[config.mk]
export PLATFORM = asap7
export DESIGN_NAME = tm1638_serial_driver
export DESIGN_NICKNAME = d
export VERILOG_FILES = /design/src/rtl/tm1638_serial_driver.sv
export SDC_FILE = /design/constraint.sdc
export NUM_CORES = 1
export LEC_CHECK = 0
export BUFFER_PORTS_ARGS = -buffer_cell BUFx2_ASAP7_75t_R
export CAP_MARGIN = 10
export CORE_ASPECT_RATIO = 0.9
export CORE_MARGIN = 0.75
export CORE_UTILIZATION = 35
export CORNER = BC
export DETAILED_ROUTE_END_ITERATION = 7
export PLACE_DENSITY = 0.61
export SYNTH_ARGS = -nofsm -noshare
export SYNTH_HDL_FRONTEND = slang
export SYNTH_SLANG_ARGS = --single-unit
[constraint.sdc]
# times in ps, capacitances in fF
create_clock -name clk -period 630 [get_ports clk]
set_input_delay 94.5 -clock clk [delete_from_list [all_inputs] [get_ports clk]]
set_output_delay 94.5 -clock clk [all_outputs]
set_load 3 [all_outputs]
[src/rtl/tm1638_serial_driver.sv]
// Write-only TM1638 display refresher: snapshots segment bytes, LEDs and
// brightness on start, then sends the data-command, address+data and
// display-control frames over the STB/CLK/DIO bus, LSB first.
module tm1638_serial_driver #(
  parameter int CLK_DIV = 50
) (
  input  logic        clk,
  input  logic        rst_n,
  input  logic        start,
  input  logic [63:0] seg_data,
  input  logic [7:0]  led,
  input  logic [2:0]  brightness,
  input  logic        display_on,
  output logic        busy,
  output logic        done,
  output logic        tm_stb,
  output logic        tm_clk,
  output logic        tm_dio
);

  typedef enum logic [2:0] {IDLE, SETUP, BIT_LO, BIT_HI, GAP, FIN} state_t;
  typedef enum logic [1:0] {F_CMD, F_DATA, F_CTRL} frame_t;

  localparam logic [15:0] DIV_LAST = 16'(CLK_DIV - 1);

  state_t      state;
  frame_t      frame;
  logic [15:0] div_cnt;
  logic [2:0]  bit_idx;
  logic [4:0]  byte_idx;

  logic [63:0] seg_sh;
  logic [7:0]  led_sh;
  logic [2:0]  bri_sh;
  logic        on_sh;

  logic        phase_end;
  logic        last_byte;
  logic [2:0]  nxt_bit_idx;
  logic [4:0]  nxt_byte_idx;
  logic [3:0]  data_idx;
  logic [7:0]  tx_byte;
  logic        tx_bit;

  assign phase_end = (div_cnt == DIV_LAST);
  assign last_byte = (frame == F_DATA) ? (byte_idx == 5'd17) : (byte_idx == 5'd0);

  // Position of the bit that will be driven on the next BIT_LO entry.
  always_comb begin
    nxt_bit_idx  = bit_idx;
    nxt_byte_idx = byte_idx;
    if (state == BIT_HI) begin
      if (bit_idx == 3'd7) begin
        nxt_bit_idx  = 3'd0;
        nxt_byte_idx = byte_idx + 5'd1;
      end else begin
        nxt_bit_idx = bit_idx + 3'd1;
      end
    end
  end

  // Byte content of the frame; F2 is address 0xC0, 16 seg/led bytes and a
  // trailing 0x00 filler that lands past address 0x0F and is discarded.
  always_comb begin
    data_idx = nxt_byte_idx[3:0] - 4'd1;
    tx_byte  = 8'h00;
    case (frame)
      F_CMD:  tx_byte = 8'h40;
      F_DATA: begin
        if (nxt_byte_idx == 5'd0) begin
          tx_byte = 8'hC0;
        end else if (nxt_byte_idx <= 5'd16) begin
          if (data_idx[0] == 1'b0) begin
            tx_byte = seg_sh[{data_idx[3:1], 3'b000} +: 8];
          end else begin
            tx_byte = {7'b0, led_sh[data_idx[3:1]]};
          end
        end
      end
      F_CTRL: tx_byte = {4'h8, on_sh, bri_sh};
      default: tx_byte = 8'h00;
    endcase
    tx_bit = tx_byte[nxt_bit_idx];
  end

  // Bus sequencer: each phase lasts CLK_DIV cycles, outputs set on phase entry.
  always_ff @(posedge clk) begin
    if (!rst_n) begin
      state    <= IDLE;
      frame    <= F_CMD;
      div_cnt  <= 16'd0;
      bit_idx  <= 3'd0;
      byte_idx <= 5'd0;
      seg_sh   <= 64'd0;
      led_sh   <= 8'd0;
      bri_sh   <= 3'd0;
      on_sh    <= 1'b0;
      busy     <= 1'b0;
      done     <= 1'b0;
      tm_stb   <= 1'b1;
      tm_clk   <= 1'b1;
      tm_dio   <= 1'b1;
    end else begin
      case (state)
        IDLE: begin
          done <= 1'b0;
          if (start) begin
            seg_sh   <= seg_data;
            led_sh   <= led;
            bri_sh   <= brightness;
            on_sh    <= display_on;
            state    <= SETUP;
            frame    <= F_CMD;
            div_cnt  <= 16'd0;
            bit_idx  <= 3'd0;
            byte_idx <= 5'd0;
            busy     <= 1'b1;
            tm_stb   <= 1'b0;
            tm_clk   <= 1'b1;
            tm_dio   <= 1'b1;
          end
        end
        SETUP: begin
          if (phase_end) begin
            div_cnt <= 16'd0;
            state   <= BIT_LO;
            tm_clk  <= 1'b0;
            tm_dio  <= tx_bit;
          end else begin
            div_cnt <= div_cnt + 16'd1;
          end
        end
        BIT_LO: begin
          if (phase_end) begin
            div_cnt <= 16'd0;
            state   <= BIT_HI;
            tm_clk  <= 1'b1;
          end else begin
            div_cnt <= div_cnt + 16'd1;
          end
        end
        BIT_HI: begin
          if (phase_end) begin
            div_cnt <= 16'd0;
            if (bit_idx == 3'd7 && last_byte) begin
              state    <= GAP;
              bit_idx  <= 3'd0;
              byte_idx <= 5'd0;
              tm_stb   <= 1'b1;
              tm_clk   <= 1'b1;
              tm_dio   <= 1'b1;
            end else begin
              state    <= BIT_LO;
              bit_idx  <= nxt_bit_idx;
              byte_idx <= nxt_byte_idx;
              tm_clk   <= 1'b0;
              tm_dio   <= tx_bit;
            end
          end else begin
            div_cnt <= div_cnt + 16'd1;
          end
        end
        GAP: begin
          if (phase_end) begin
            div_cnt <= 16'd0;
            case (frame)
              F_CMD: begin
                frame  <= F_DATA;
                state  <= SETUP;
                tm_stb <= 1'b0;
              end
              F_DATA: begin
                frame  <= F_CTRL;
                state  <= SETUP;
                tm_stb <= 1'b0;
              end
              default: begin
                frame <= F_CMD;
                state <= FIN;
                busy  <= 1'b0;
                done  <= 1'b1;
              end
            endcase
          end else begin
            div_cnt <= div_cnt + 16'd1;
          end
        end
        FIN: begin
          done  <= 1'b0;
          state <= IDLE;
        end
        default: state <= IDLE;
      endcase
    end
  end

endmodule
# [After elaboration in Yosys (flattened, before gate mapping)]
# Cells that the tools add are included.
[word_totals] wordCells=123 input_bits=79 register_bits=110
[op_classes] order_cmp=3 shifts=1 reduce_logical=25 n_eq_ne=18 n_addsub=4 mux=58
[ops] operator="$shiftx A64 B7 Y8" count=1
[ops] operator="$mux W3" count=12
[ops] operator="$mux W16" count=2
[ops] operator="$pmux W16 S2" count=1
[ops] operator="$mux W5" count=5
[ops] operator="$mux W8" count=3
[ops] operator="$pmux W8 S3" count=1
[ops] operator="$mux W1" count=20
[ops] operator="$add A16 B1 Y16 const B" count=1
[ops] operator="$eq A16 B6 Y1 const B" count=1
[ops] operator="$pmux W3 S5" count=1
[ops] operator="$ne A2 B2 Y1 const B" count=7
[ops] operator="$logic_not A5 Y1" count=2
[ops] operator="$pmux W5 S2" count=1
[ops] operator="$reduce_and A5 Y1" count=2
[ops] operator="$eq A3 B3 Y1 const B" count=3
[ops] operator="$reduce_and A3 Y1" count=3
[ops] operator="$lt A3 B4 Y1 const B" count=2
[ops] operator="$pmux W2 S2" count=2
[ops] operator="$reduce_and A4 Y1" count=2
[ops] operator="$reduce_bool A2 Y1" count=4
[ops] operator="$bmux W1 S3" count=2
[ops] operator="$eq A3 B2 Y1 const B" count=2
[ops] operator="$pmux W1 S3" count=2
[ops] operator="22 further kinds" count=27

# [Depth between registers and ports, before layout]
# Gate-level depths: netlist (run 1).
[logic_depth] word_depth=15 ltp_mapped=12 ltp_nobuf=9

# [Worst setup path before layout (run 1)]
# No wires, ideal clock.
[synth_path] path_type="reg-to-reg" startpoint="register bit_idx[1]" endpoint="register tm_dio" arrival_ps=277.9 stages_incl_launch_ff=13 path_slack_ps=336.9 required_ps=614.9 path_buffers=3 path_cell_list="DFFHQNx1 BUFx6f OR3x1 OR4x1 BUFx3 AOI211x1 BUFx6f AND3x1 AO33x2 OA31x2 AO211x2 AO32x1 OA31x2"
[synth_between] elab_chain_cells=15
[synth_rtl] item="start: declaration" line_no="29" rtl="logic [2:0] bit_idx;"
[synth_rtl] item="start signal: assignment" line_no="154" rtl="bit_idx <= nxt_bit_idx;"
[synth_rtl] item="branches (longest 14 deep; another with $sub A4 B1 Y4)"
[synth_rtl] item="$pmux W1 S3 *" line_no="104" rtl="case (state)"
[synth_rtl] item="end signal: assignment" line_no="128" rtl="tm_dio <= tx_bit;"
[synth_rtl] item="end signal: assignment" line_no="157" rtl="tm_dio <= tx_bit;"
[synth_rtl] item="end: declaration" line_no="18" rtl="output logic tm_dio"
# Every way passes the cells marked *. The select of a mux whose other input is x is not followed.
# A chain may end at the register's enable or synchronous reset.

# [Worst setup path after layout (run 1)]
[layout_path] startpoint="register state[2]" endpoint="register tm_dio"
[layout_between] elab_chain_cells=14
[layout_rtl] item="start: declaration" line_no="26" rtl="state_t state;"
[layout_rtl] item="start signal: assignment" line_no="89" rtl="state <= IDLE;"
[layout_rtl] item="start signal: assignment" line_no="112" rtl="state <= SETUP;"
[layout_rtl] item="start signal: assignment" line_no="126" rtl="state <= BIT_LO;"
[layout_rtl] item="branches (longest 14 deep; another with $sub A4 B1 Y4)"
# Several ways; the timed one is not identified. The select of a mux whose other input is x is not followed.

==> flow_summary.json, run 1 <==
{
  "outcome": "completed",
  "dpl.cell_count": 825,
  "cp-start-kind": "register",
  "ctsResizeCount": 0,
  "setup_viol": 0,
  "clock_sinks": 110,
  "start_util": 0.353,
  "maxSlewHeadroom": 0.316,
  "ys.flop_type": "DFFHQNx1",
  "clock_path_buffers": 2,
  "worst_pin_slew_ps": 219,
  "powerDensity_nw_per_um2": 6170,
  "synth_cells": 682,
  "die_h_um": 16.5,
  "vias": 6184,
  "ys_ff_latch": 110,
  "gr-total-overflow": 0,
  "yosysMostFrequentCell": "NAND2x1",
  "crit_path_end_kind": "register",
  "grt_pass1_wl_um": 2830,
  "drv_slew": 0,
  "cts_buffers": 9,
  "core_area_um2": 247,
  "finalPower_w": 0.000586,
  "critical_path.max_fanout": 48,
  "syn2layout_area_growth_pct": 8.81,
  "ys_top_cells_by_area": "DFFHQNx1 37%, OA211x2 15%, NAND2x1 12%, BUFx2 3.7%, OR2x2 3.4%",
  "worstPathCellList": "INVx1 > OR4x1 > AOI211x1 > BUFx3 > NAND2x1 > OA211x2 > OA21x2 > OA33x2 > AO32x1 > OA31x2",
  "cap_violations": 0,
  "pin_count": 84,
  "fin_worst_skew_ps": 4.20,
  "required_ps": 681,
  "die_area_um2": 299,
  "diodes": 0,
  "post-route-drc-count": 0,
  "cts_setup_buffers": 0,
  "finalCritPeriodShare": 0.577,
  "grt_pass1_vias": 5494,
  "fmax_ghz": 2.75,
  "wire_per_inst_um": 2.18,
  "cts-root-buf": "BUFx4",
  "ys_warn_count": 1,
  "synth_area_leader_cell": "DFFHQNx1",
  "nNetsFinal": 805,
  "hold_path.class": "register to register",
  "ys_types": 35,
  "clock_latency_ps": 52,
  "final_layout_size_suffix_gt1_frac": 0.436,
  "hold_viol": 0,
  "std_cell_rows": 55,
  "worstPathArrival_ps": 414,
  "drtPass1Iterations": 4,
  "cts_tree": "built",
  "post-route-util": 0.384,
  "worst_slack_ps": 267,
  "yosys-top-cells-count": "120 x NAND2x1, 110 x DFFHQNx1, 110 x OA211x2",
  "period_needed_ps": 363,
  "power_leakage_nw": 61.3,
  "setup_tns_ps": 0,
  "numPortBuffers": 83,
  "grtUsageTotal": 0.0750,
  "ys_seq_area_frac": 0.368,
  "cp_slowest_cell": "DFFHQNx1",
  "slowest_delay_ps": 87,
  "gp_congestion": 0.548,
  "routed_wl_um": 1830,
  "stdcell_count": 841,
  "drt_iter0_drc": 198,
  "syn_nets": 761,
  "grt_max_degree": 74,
  "drtAntennaViolNets": 0,
  "synth_top_area_share": 0.368,
  "dieWidth_um": 18.1,
  "holdBufCountCts": 0,
  "ir_worst_vdd_mv": 2.18,
  "dpl.hpwl_um": 1320,
  "vias_per_cell": 7.35,
  "crit_type": "register to register",
  "syn_area_per_cell_um2": 0.128,
  "clk_pin_slew_ps": 24,
  "htreeDepth": 3,
  "place_ws_ps": 266,
  "syn_area_um2": 87.2,
  "rsz0062_at_grt": "no",
  "async_reset_ff_frac": 0
}
-- cell type report --
type,count,area [um^2]
Fill cell,1241,152
Timing Repair Buffer,87,6.46
Clock buffer,12,1.66
Clock inverter,4,0.700
Multi-Input combinational cell,463,48.4
Sequential cell,110,32.1
Inverter,55,2.42
Tap cell,110,3.21
-- per-layer routing --
layer / GRT usage / up-vias / routed length (um)
M4: 0.0199 / 59 / 112
M6: 0 / 0 / 0
M7: 0 / - / 0
M1: - / 2478 / -
M2: 0.198 / 3361 / 873
M5: 0.0166 / 0 / 38
M3: 0.133 / 286 / 809
-- power breakdown --
group / switching (W) / internal [W]
Clock: 0.000100 / 0.0000758
Combinational: 0.0000475 / 0.0000578
Sequential: 0.0000162 / 0.000288
-- flip-flops by register name (all words and copies together), names as in the netlist --
register	cells
bit_idx	3
bri_sh	3
busy	1
byte_idx	5
div_cnt	16
done	1
frame	2
led_sh	8
on_sh	1
seg_sh	64
state	3
tm_clk	1
tm_dio	1
tm_stb	1
-- path summary, 6_finish.rpt --
check | start | to | slack (ps) | cells past startpoint
worst min-delay path | tm_clk$_SDFFE_PN1P_ | tm_clk$_SDFFE_PN1P_ | 46 | 2
worst min register to register | tm_clk$_SDFFE_PN1P_ | tm_clk$_SDFFE_PN1P_ | 46 | 2
worst max register to register | state[2]$_SDFFE_PN0P_ | tm_dio$_SDFFE_PN1P_ | 267 | 10
worst max-delay path | state[2]$_SDFFE_PN0P_ | tm_dio$_SDFFE_PN1P_ | 267 | 10
-- kinds of logic (layout without fill, tap and decap cells) --
logic type / Yosys count / count (layout) / share of synthesized area
AOI/OAI and AO/OA: 190 / 190 / 0.260
and+or+nand+nor: 259 / 259 / 0.268
DFF: 110 / 110 / 0.368
buffers and inverters: 109 / 158 / 0.0782
xor gates and xnor gates: 14 / 14 / 0.0257
-- placed cells by master, fill, tap and decap left out, drive strengths merged --
| cell | count |
|---|---|
| AND2 | 19 |
| AND3 | 15 |
| AND4 | 20 |
| AND5 | 6 |
| AO21 | 21 |
| AO211 | 3 |
| AO22 | 1 |
| AO221 | 1 |
| AO32 | 1 |
| AO33 | 2 |
| AOI21 | 2 |
| AOI211 | 2 |
| BUF | 99 |
| CKINVDC | 1 |
| DFFHQN | 110 |
| INV | 58 |
| NAND2 | 120 |
| NOR2 | 15 |
| NOR3 | 1 |
| OA21 | 22 |
| OA211 | 110 |
| OA221 | 1 |
| OA31 | 6 |
| OA33 | 3 |
| OAI21 | 12 |
| OAI22 | 3 |
| OR2 | 34 |
| OR3 | 20 |
| OR4 | 7 |
| OR5 | 2 |
| XNOR2 | 8 |
| XOR2 | 6 |
-- stage by stage --
stage                     hold slack (ps)  cell area (um^2)
after floorplan                      43.2              87.2
after detailed placement             45.5              92.5
final                                45.7              94.9
after global routing                 47.5              94.9
after CTS                            46.1              94.9
after global placement               45.1              92.5
-- worst max-delay path: cells and delay by family (launching register included) --
family / cells / cell delay, ps
buffers and inverters: 2 / 72
AND/OR/NAND/NOR: 2 / 58
AO/OA/AOI/OAI: 6 / 131
flip-flops: 1 / 87
No activity file was read; power rests on OpenSTA's default activity.
==> inputs of run 2 (changes only) <==
Clock period 630 ps to 350 ps, I/O delays scaled along.
==> flow_summary.json, run 2 (synthesis results as in run 1) <==
{
  "outcome": "completed",
  "worst_hold_slack_ps": 14.1,
  "post-route-drc-count": 0,
  "place_ws_ps": 32.1,
  "clock_latency_ps": 52,
  "required_ps": 394,
  "place_area_um2": 93.5,
  "clk_pin_slew_ps": 24,
  "std_cell_rows": 55,
  "multiInputGateArea_um2": 48.4,
  "grt_pass1_wl_um": 2830,
  "setup_tns_ps": 0,
  "gp_congestion": 0.557,
  "final_layout_size_suffix_gt1_frac": 0.443,
  "power_leakage_nw": 62.5,
  "drtPass1Iterations": 3,
  "vias": 6299,
  "rsz0062_at_grt": "no",
  "crit_path_end_kind": "register",
  "syn2layout_area_growth_pct": 9.68,
  "m4_length_um": 134,
  "cts_tree": "built",
  "final_area_um2": 95.6,
  "clock_sinks": 110,
  "gr-total-overflow": 0,
  "cts_buffers": 9,
  "dpl.hpwl_um": 1350,
  "maxSlewHeadroom": 0.663,
  "final_cell_mix": "119 x NAND2x1, 110 x OA211x2, 110 x DFFHQNx1, 83 x BUFx2, 54 x INVx1",
  "cp-start-kind": "register",
  "layout_commonest_cell": "NAND2x1",
  "drv_slew": 0,
  "worst_pin_slew_ps": 108,
  "grt_pass1_vias": 5518,
  "routed_wl_um": 1860,
  "nNetsFinal": 815,
  "start_util": 0.353,
  "fin_worst_skew_ps": 4.35,
  "finalPower_w": 0.00106,
  "powerDensity_nw_per_um2": 11100,
  "holdBufCountCts": 0,
  "top_regs": "seg_sh x64, div_cnt x16, led_sh x8",
  "cts-root-buf": "BUFx4",
  "grtUsageTotal": 0.0757,
  "clock_path_buffers": 2,
  "critical_path.max_fanout": 38,
  "ff_latch_area_um2": 32.1,
  "core_area_um2": 247,
  "period_needed_ps": 320,
  "finalCritPeriodShare": 0.915,
  "hold_viol": 0,
  "numPortBuffers": 83,
  "ctsResizeCount": 0,
  "crit_type": "register to register",
  "grt_max_degree": 59,
  "worst_slack_ps": 29.8,
  "largest_register_ffs": 64,
  "top_register": "seg_sh",
  "ir_worst_vdd_mv": 7.40,
  "vias_per_cell": 7.41,
  "drtAntennaViolNets": 0,
  "dieWidth_um": 18.1,
  "fill_cells": 1240,
  "setup_viol": 0,
  "pin_count": 84,
  "worstPathArrival_ps": 364,
  "wl_m3_um": 826,
  "diodes": 0,
  "fmax_ghz": 3.12,
  "hold_path.class": "input pin to register",
  "cap_violations": 0,
  "die_area_um2": 299,
  "drt_iter0_drc": 220,
  "cts_setup_buffers": 0,
  "wire_per_inst_um": 2.18,
  "wl_m2_um": 846,
  "die_h_um": 16.5,
  "htreeDepth": 3
}
-- run 2: worst max-delay path, stage by stage (launching register included) --
cell	delay, ps
DFFHQNx1	56
OR3x1	30
OR4x1	47
AOI211x1	21
BUFx6f	25
AND3x1	23
AO33x2	23
OA31x2	22
AO211x2	17
AO32x1	19
OA31x2	19
-- run 2: worst paths after layout --
kind | slack (ps) | end | depth (start not counted) | start
min | 14 | tm_clk$_SDFFE_PN1P_ | 2 | rst_n
max reg2reg | 30 | tm_dio$_SDFFE_PN1P_ | 10 | bit_idx[0]$_SDFFE_PN0P_
min reg2reg | 45 | tm_clk$_SDFFE_PN1P_ | 2 | tm_clk$_SDFFE_PN1P_
max | 30 | tm_dio$_SDFFE_PN1P_ | 10 | bit_idx[0]$_SDFFE_PN0P_
-- run 2: area by class of cell --
| class | instances | area share |
|---|---|---|
| Inverter | 55 | 0.0253 |
| Tap cell | 110 | 0.0335 |
| Sequential cell | 110 | 0.335 |
| Clock inverter | 3 | 0.00381 |
| Clock buffer | 12 | 0.0191 |
| Multi-Input combinational cell | 463 | 0.506 |
| Timing Repair Buffer | 97 | 0.0773 |
-- run 2: through the flow --
step | utilization | instances
floorplan | - | 682
global placement | 0.378 | 835
detailed placement | 0.378 | 835
CTS | 0.387 | 850
global route | 0.387 | 850
finish | 0.387 | 850
-- run 2: layer usage --
metal  vias up  GRT usage  share of wire
M4          63     0.0216          0.072
M7           -          0              0
M1        2497          -              -
M6           0          0              0
M5           0     0.0176          0.026
M2        3448      0.195           0.46
M3         291      0.136           0.44
-- run 2: where the power goes --
| part | internal [W] | switching, W | leakage (nW) |
|---|---|---|---|
| sequential | 0.000519 | 0.0000278 | 17.7 |
| clock | 0.000147 | 0.000174 | 1.91 |
| combinational | 0.000103 | 0.0000873 | 42.9 |
| total | 0.000770 | 0.000289 | 62.5 |
